`src/rtl/fmul_seq.sv`:
```
// Iterative binary32 multiplier: radix-4 shift-add significand product over 12 cycles,
// then one normalise/round cycle. Denormal inputs flush to zero; results never go subnormal.
`timescale 1ns/1ps
module fmul_seq (
  input  logic        clk_i,
  input  logic        rst_ni,
  input  logic        req_i,
  input  logic [31:0] x_i,
  input  logic [31:0] y_i,
  output logic        busy_o,
  output logic        valid_o,
  output logic [31:0] rslt_o,
  output logic [4:0]  flag_o
);

  localparam int unsigned ITER = 12;
  localparam int unsigned BIAS = 127;

  typedef enum logic [1:0] {S_IDLE, S_ITER, S_ROUND} state_e;

  state_e      state_q, state_d;
  logic [3:0]  cnt_q, cnt_d;
  logic [31:0] x_q, x_d, y_q, y_d;
  logic [47:0] mcand_q, mcand_d;
  logic [23:0] mplier_q, mplier_d;
  logic [47:0] acc_q, acc_d;
  logic        busy_q, busy_d, valid_q, valid_d;
  logic [31:0] rslt_q, rslt_d;
  logic [4:0]  flag_q, flag_d;

  // Partial product for the current radix-4 digit of the multiplier
  logic [47:0] pp;
  always_comb begin
    unique case (mplier_q[1:0])
      2'd0:    pp = '0;
      2'd1:    pp = mcand_q;
      2'd2:    pp = mcand_q << 1;
      default: pp = mcand_q + (mcand_q << 1);
    endcase
  end

  // Operand classification on the latched operands
  logic [7:0]  ex, ey;
  logic        x_nan, y_nan, x_inf, y_inf, x_zero, y_zero, sgn, snan;
  assign ex     = x_q[30:23];
  assign ey     = y_q[30:23];
  assign x_nan  = (ex == 8'hFF) && (x_q[22:0] != '0);
  assign y_nan  = (ey == 8'hFF) && (y_q[22:0] != '0);
  assign x_inf  = (ex == 8'hFF) && (x_q[22:0] == '0);
  assign y_inf  = (ey == 8'hFF) && (y_q[22:0] == '0);
  assign x_zero = (ex == 8'h00);
  assign y_zero = (ey == 8'h00);
  assign sgn    = x_q[31] ^ y_q[31];
  assign snan   = (x_nan && !x_q[22]) || (y_nan && !y_q[22]);

  logic [22:0] mant;
  logic        g, s, inc, carry;
  logic [23:0] mant_r;
  logic [9:0]  e_pre, e_fin;
  logic [31:0] res;
  logic [4:0]  flg;

  always_comb begin
    if (acc_q[47]) begin
      mant = acc_q[46:24];
      g    = acc_q[23];
      s    = |acc_q[22:0];
    end else begin
      mant = acc_q[45:23];
      g    = acc_q[22];
      s    = |acc_q[21:0];
    end
    inc    = g & (s | mant[0]);
    mant_r = {1'b0, mant} + {23'd0, inc};
    carry  = mant_r[23];
    e_pre  = {2'b00, ex} + {2'b00, ey} - 10'(BIAS) + {9'd0, acc_q[47]};
    e_fin  = e_pre + {9'd0, carry};

    res = '0;
    flg = '0;
    if (x_nan || y_nan) begin
      res = 32'h7FC0_0000;
      flg = {snan, 4'b0000};
    end else if ((x_inf && y_zero) || (y_inf && x_zero)) begin
      res = 32'h7FC0_0000;
      flg = 5'b10000;
    end else if (x_inf || y_inf) begin
      res = {sgn, 8'hFF, 23'd0};
    end else if (x_zero || y_zero) begin
      res = {sgn, 31'd0};
    end else if ($signed(e_pre) <= 10'sd0) begin
      res = {sgn, 31'd0};
      flg = 5'b00011;
    end else if ($signed(e_fin) >= 10'sd255) begin
      res = {sgn, 8'hFF, 23'd0};
      flg = 5'b00101;
    end else begin
      res = {sgn, e_fin[7:0], mant_r[22:0]};
      flg = {4'b0000, g | s};
    end
  end

  always_comb begin
    state_d  = state_q;
    cnt_d    = cnt_q;
    x_d      = x_q;
    y_d      = y_q;
    mcand_d  = mcand_q;
    mplier_d = mplier_q;
    acc_d    = acc_q;
    busy_d   = busy_q;
    valid_d  = 1'b0;
    rslt_d   = rslt_q;
    flag_d   = flag_q;
    unique case (state_q)
      S_IDLE: begin
        if (req_i) begin
          x_d      = x_i;
          y_d      = y_i;
          mcand_d  = {24'd0, (x_i[30:23] != 8'h00), x_i[22:0]};
          mplier_d = {(y_i[30:23] != 8'h00), y_i[22:0]};
          acc_d    = '0;
          cnt_d    = 4'(ITER - 1);
          busy_d   = 1'b1;
          state_d  = S_ITER;
        end
      end
      S_ITER: begin
        acc_d    = acc_q + pp;
        mcand_d  = mcand_q << 2;
        mplier_d = mplier_q >> 2;
        if (cnt_q == 4'd0) begin
          state_d = S_ROUND;
        end else begin
          cnt_d = cnt_q - 4'd1;
        end
      end
      S_ROUND: begin
        rslt_d  = res;
        flag_d  = flg;
        valid_d = 1'b1;
        busy_d  = 1'b0;
        state_d = S_IDLE;
      end
      default: state_d = S_IDLE;
    endcase
  end

  always_ff @(posedge clk_i or negedge rst_ni) begin
    if (!rst_ni) begin
      state_q  <= S_IDLE;
      cnt_q    <= '0;
      x_q      <= '0;
      y_q      <= '0;
      mcand_q  <= '0;
      mplier_q <= '0;
      acc_q    <= '0;
      busy_q   <= 1'b0;
      valid_q  <= 1'b0;
      rslt_q   <= '0;
      flag_q   <= '0;
    end else begin
      state_q  <= state_d;
      cnt_q    <= cnt_d;
      x_q      <= x_d;
      y_q      <= y_d;
      mcand_q  <= mcand_d;
      mplier_q <= mplier_d;
      acc_q    <= acc_d;
      busy_q   <= busy_d;
      valid_q  <= valid_d;
      rslt_q   <= rslt_d;
      flag_q   <= flag_d;
    end
  end

  assign busy_o  = busy_q;
  assign valid_o = valid_q;
  assign rslt_o  = rslt_q;
  assign flag_o  = flag_q;

endmodule

```
`config.mk`:
```
export PLATFORM = ihp-sg13g2
export DESIGN_NAME = fmul_seq
export DESIGN_NICKNAME = d
export VERILOG_FILES = /design/src/rtl/fmul_seq.sv
export SDC_FILE = /design/constraint.sdc
export NUM_CORES = 1
export LEC_CHECK = 0
export BUFFER_PORTS_ARGS = -buffer_cell sg13g2_buf_4
export CORE_AREA = 30 30 375 378
export DETAILED_ROUTE_END_ITERATION = 10
export DIE_AREA = 0 0 405 408
export PLACE_DENSITY = 0.52
export SLEW_MARGIN = 20
export SYNTH_ARGS = -nofsm -noshare
export SYNTH_HDL_FRONTEND = slang
export SYNTH_SLANG_ARGS = --single-unit
```
`constraint.sdc`:
```
create_clock -name clk_i -period 6 [get_ports clk_i]
set_input_delay 0.3 -clock clk_i [delete_from_list [all_inputs] [get_ports clk_i]]
set_output_delay 0.3 -clock clk_i [all_outputs]
set_load 0.03 [all_outputs]
```
==> flow_summary.yaml, run 1 <==
synthesis:
  synth_nets: 2810
  ys_types: 41
  ys_warn_count: 1
  syn_area_mm2: 0.0355
  yosys.area.top_type_share: 0.315
  synth-main-ff-cell: "dfrbpq_1"
  synth_xor_area_frac: 0.0389
  syn_inst: 2743
  synth_top_cell_by_area: "dfrbpq_1"
  synth.area.top_cells: "dfrbpq_1, o21ai_1, nand2_1"
  synth_comb_area_leader: "simple AND/OR/NAND/NOR gates"
  synth_compound_area_frac: 0.230
  ys_ff_latch: 228
  syn_area_per_cell_um2: 12.9
  synthSimpleGateAreaFrac: 0.261
  ys_seq_area_frac: 0.315
  muxShareOfSynthArea: 0.0414
job:
  drv_cap: 0
critical_path:
  cp-start-kind: "flip-flop"
  reg2reg_setup_slack_ns: 0.93
  crit_fanout: 7
  critPathKind: "flip-flop to flip-flop"
  r2r_start: "mcand_q[2]"
  arrival_ns: 5.21
  required_ns: 6.14
  ff2ff_path_depth: 22
  cp-end-kind: "flip-flop"
  rr_endpoint: "acc_q[47]"
drt:
  vias: 19300
  vias_per_cell: 6.92
  ant_nets: 0
  routedWlPerCell_um: 29.9
  finalWirelength_um: 83600
  drc: 0
  firstDrtPassIters: 4
  drt_iter0_markers: 1234
sta:
  fin_worst_skew_ns: 0.00964
  max_freq_mhz: 197
  grt_setup_unrepaired: "false"
  period_share: 0.845
  period_minus_slack_ns: 5.07
  hold_viol_final: 0
  finalSetupViolCount: 0
  max_slew_margin: 0.765
  report.final.slew_viol_count: 0
  worst_pin_slew_ns: 0.588
  drv_fanout: 0
  worst_hold_slack_ns: 0.198
  finalSetupTns_ns: 0
clock_network:
  cts_resized: 0
  cts_made_buffers: 38
  cts.sinks: 228
  cts.clk_slew.worst_paths_ns: 0.02
  htree_levels: 3
  cts_tree: "built"
  clockBufferDepth: 3
  cts.root.buffer_cell: "buf_16"
  postCtsHoldBufs: 0
  clock_latency_ns: 0.28
  cts_setup_buffers: 0
place:
  dpl.hpwl_um: 68100
  portBuffers: 104
  place.gp.congestion: 0.509
  dp_cells: 2749
grt:
  grt_pass1_vias: 19000
  antenna_found_initial: 0
  grt_max_degree: 9
  gr-total-overflow: 0
  grt_pass1_wl_um: 130000
  grt_use_total: 0.0645
floorplan:
  start_util: 0.296
  num_io_pins: 106
  die_h_um: 408
  dieArea_mm2: 0.165
  nWellTaps: 0
  fp.dieW_um: 405
  rows: 92
  core_area_mm2: 0.120
power_and_ir_drop:
  leakage_nw: 5300
  p_per_area_mw_per_mm2: 252
  vdd_drop_max_v: 0.00652
  finalPower_w: 0.00946
min_path:
  hold-path-endpoint: "x_q[30]"
  holdPathStages: 3
  hp-start: "x_i[30]"
  hp-class: "primary input to flip-flop"
final_layout:
  fin_cells: 2791
  drive_above_1_share: 0.0645
  final_nets: 2856
  final_core_util: 0.313
  antennaDiodeCount: 0
  syn_to_final_growth_pct: 5.64
status:
  outcome: "completed"
how the worst max path moves through the flow:
stage	startpoint	end	slack (ns)	cells after the start
detailed placement	mcand_q[2]	acc_q[47]	1.01	22
finish	mcand_q[2]	acc_q[47]	0.93	22
global route	mcand_q[2]	acc_q[47]	0.46	22
CTS	mcand_q[2]	acc_q[47]	0.99	22
floorplan	mcand_q[1]	acc_q[47]	2.33	30
global placement	mcand_q[2]	acc_q[47]	1.08	22
sequential cells by signal, indices dropped and copies added (netlist names):
| register | flops |
|---|---|
| mplier_q | 24 |
| flag_o | 4 |
| x_q | 32 |
| rslt_o | 32 |
| mcand_q | 48 |
| y_q | 32 |
| acc_q | 48 |
| state_q | 2 |
| cnt_q | 4 |
| busy_o | 1 |
| valid_o | 1 |
synth_stat cells (35+ instances only):
cell,n
a22oi_1,101
xnor2_1,73
mux2_1,81
a21o_1,87
and2_1,92
nand2_1,309
nand3_1,75
buf_2,61
or2_1,35
a221oi_1,74
dfrbpq_1,228
nor3_1,90
o21ai_1,332
inv_1,137
nor2_1,188
nand2b_1,39
a21oi_1,188
buf_1,248
nor4_1,45
report_power, final:
group | switching, W | internal [W]
Combinational | 0.00281 | 0.00174
Clock | 0.000499 | 0.000995
Sequential | 0.000438 | 0.00298
placed cells by master (no fill, tap or decap), types with 90 or more instances in the layout:
| cell | synthesis | final |
|---|---|---|
| o21ai_1 | 332 | 332 |
| buf_4 | 31 | 104 |
| inv_1 | 137 | 137 |
| a21oi_1 | 188 | 188 |
| nor3_1 | 90 | 90 |
| and2_1 | 92 | 92 |
| nor2_1 | 188 | 188 |
| dfrbpq_1 | 228 | 228 |
| buf_1 | 248 | 261 |
| a22oi_1 | 101 | 101 |
| nand2_1 | 309 | 309 |
cells by family (layout without fill, tap and decap cells):
logic type,count (synthesis),in the layout
flip-flops,228,228
other,1,1
AO/OA/AOI/OAI,793,793
AND/OR/NAND/NOR,1044,1044
XOR/XNOR,95,95
buffers and inverters,501,549
multiplexers,81,81
routing by layer:
metal	up-vias	track usage	wire, um
Metal5	-	0	13
Metal3	548	0.109	39300
Metal1	9713	-	-
Metal2	9046	0.153	41400
Metal4	4	0.000736	2920
stage by stage:
step | cell area [um^2] | worst slack [ns]
global route | 37500 | 0.457
floorplan | 35500 | 2.33
detailed placement | 35600 | 1.01
CTS | 37500 | 0.991
finish | 37500 | 0.933
global placement | 35600 | 1.08
worst max-delay path, stage by stage (launching register included):
cell      delay (ns)
dfrbpq_1        0.21
buf_1           0.14
a21o_1          0.20
a221oi_1        0.50
o21ai_1         0.17
nor2b_1         0.11
a221oi_1        0.30
nand2b_1        0.14
a21oi_1         0.06
or4_1           0.21
a221oi_1        0.37
a221oi_1        0.20
o21ai_1         0.28
a22oi_1         0.16
and2_1          0.16
o21ai_1         0.30
a221oi_1        0.19
a221oi_1        0.39
a221oi_1        0.21
a221oi_1        0.26
mux2_1          0.22
nor2b_1         0.08
o21ai_1         0.07
area by class of cell:
type | count | area, um^2
flip-flops and latches | 228 | 11200
multi-input cells | 2013 | 20300
tie cells | 1 | 7.26
clock buffers | 41 | 1860
clock inverters | 1 | 10.9
inverters | 142 | 789
repair buffers | 365 | 3400
fillers | 8097 | 82400
(Power assumes the default switching activity.)
==> run 2: changes to the inputs <==
Clock period 6 ns to 4.7 ns, I/O delays scaled along.
==> flow_summary.yaml, run 2 (same netlist as run 1, synthesis figures left out) <==
clock_network:
  htree_levels: 3
  cts.sinks: 228
  cts_made_buffers: 38
  cts_resized: 0
  cts_tree: "built"
  clock_latency_ns: 0.28
  clockBufferDepth: 3
  cts.clk_slew.worst_paths_ns: 0.02
  cts.root.buffer_cell: "buf_16"
critical_path:
  max_stage_delay_ns: 0.26
  cp-start-kind: "flip-flop"
  worst-path-buf-inv: 4
  crit_fanout: 8
  r2r_start: "mcand_q[5]"
  crit_slowest_cell: "a221oi_1"
  ff2ff_path_depth: 25
  required_ns: 4.85
  critPathKind: "flip-flop to flip-flop"
  arrival_ns: 4.46
  cp_top_family: "compound AO/OA/AOI/OAI gates"
  rr_endpoint: "acc_q[44]"
  reg2reg_setup_slack_ns: 0.39
  cp-end-kind: "flip-flop"
  worst-path-stages: 25
status:
  outcome: "completed"
min_path:
  hold-path-endpoint: "x_q[27]"
  holdPathStages: 3
  hp-start: "x_i[27]"
  hp-class: "primary input to flip-flop"
floorplan:
  start_util: 0.296
  num_io_pins: 106
  die_h_um: 408
  nWellTaps: 0
  fp.dieW_um: 405
  core_area_mm2: 0.120
  rows: 92
  dieArea_mm2: 0.165
grt:
  grt_pass1_wl_um: 129000
  gr-total-overflow: 0
  grt_pass1_vias: 19100
  antenna_found_initial: 0
  grt_max_degree: 9
  grt_use_total: 0.0647
final_layout:
  syn_to_final_growth_pct: 6.38
  antennaDiodeCount: 0
  top_regs: "acc_q (48), mcand_q (48)"
  mostFrequentLayoutCell: "o21ai_1"
  final_area_mm2: 0.0378
  drive_above_1_share: 0.0673
  most-common-layout-cells: "o21ai_1, nand2_1, buf_1"
  final_nets: 2890
power_and_ir_drop:
  p_int_w: 0.00733
  p_per_area_mw_per_mm2: 321
  power_frac_clock: 0.159
  p_sw_w: 0.00480
  combPwrFrac: 0.481
  p_seq_frac: 0.360
  leakage_nw: 5300
  p_sw_frac: 0.396
  vdd_drop_max_v: 0.0107
sta:
  period_minus_slack_ns: 4.31
  max_slew_margin: 0.798
  worst_pin_slew_ns: 0.507
  period_share: 0.917
  hold_viol_final: 0
  worst_hold_slack_ns: 0.140
  finalSetupViolCount: 0
  report.final.slew_viol_count: 0
  max_freq_mhz: 232
  fin_worst_skew_ns: 0.0157
  finalSetupTns_ns: 0
  drv_fanout: 0
drt:
  firstDrtPassIters: 5
  drt_iter0_markers: 1077
  vias_per_cell: 6.83
  drc: 0
  ant_nets: 0
  finalWirelength_um: 84000
  vias: 19300
  routedWlPerCell_um: 29.7
place:
  portBuffers: 104
  placed_cell_area_mm2: 0.0357
  dpl.hpwl_um: 68000
  place.gp.congestion: 0.507
job:
  drv_cap: 0
## run 2: cell types whose count changed in the layout (fill, tap and decap cells not counted)
cell,before,now
buf_2,0,10
buf_1,261,285
## run 2: layer usage
metal / up-vias / wire length [um] / track usage
Metal3: 544 / 39400 / 0.109
Metal1: 9786 / - / -
Metal5: - / 31 / 0
Metal4: 10 / 3120 / 0.000989
Metal2: 8948 / 41500 / 0.153
## run 2: through the flow
step / cells / worst slack [ns] / util / power [W]
finish: 2825 / 0.389 / 0.315 / 0.0121
detailed placement: 2764 / 0.206 / 0.298 / 0.0101
global route: 2825 / -0.0389 / 0.315 / 0.0130
floorplan: 2743 / 1.03 / - / 0.00890
global placement: 2764 / 0.273 / 0.298 / 0.0100
CTS: 2806 / 0.164 / 0.314 / 0.0121
## run 2: power groups by stage
stage / Clock (W) / Sequential (W) / Combinational, W
finish: 0.00193 / 0.00437 / 0.00584
global route: 0.00202 / 0.00447 / 0.00648
CTS: 0.00194 / 0.00438 / 0.00576
detailed placement: 0 / 0.00440 / 0.00573
global placement: 0 / 0.00439 / 0.00566
floorplan: 0 / 0.00407 / 0.00483
## run 2: layout make-up
class,instances,area [um^2]
fill,8042,82100
multi-input combinational,2013,20300
sequential,228,11200
timing repair buffer,399,3670
clock buffer,41,1860
inverter,142,789
clock inverter,1,10.9
tie,1,7.26
## run 2: worst max-delay path by stage
| stage | from | endpoint | slack [ns] |
|---|---|---|---|
| after global placement | mcand_q[11] | acc_q[47] | 0.27 |
| after detailed placement | mcand_q[11] | acc_q[47] | 0.21 |
| after global routing | mcand_q[5] | acc_q[47] | -0.04 |
| after floorplan | mcand_q[1] | acc_q[47] | 1.03 |
| after CTS | mcand_q[11] | acc_q[47] | 0.16 |
| final | mcand_q[5] | acc_q[44] | 0.39 |
## run 2: worst reg2reg max path: cells and delay by family (launching register included)
| kind | cells | stage delay, ns |
|---|---|---|
| XOR/XNOR | 2 | 0.23 |
| buffers and inverters | 4 | 0.54 |
| multiplexers | 1 | 0.23 |
| flip-flops | 1 | 0.25 |
| AND/OR/NAND/NOR | 5 | 0.82 |
| AO/OA/AOI/OAI | 13 | 2.12 |
## run 2: what timing repair did
item	4_1_cts	5_1_grt
hold buffers	0	0
setup endpoints to repair	0	6
setup buffers	0	19
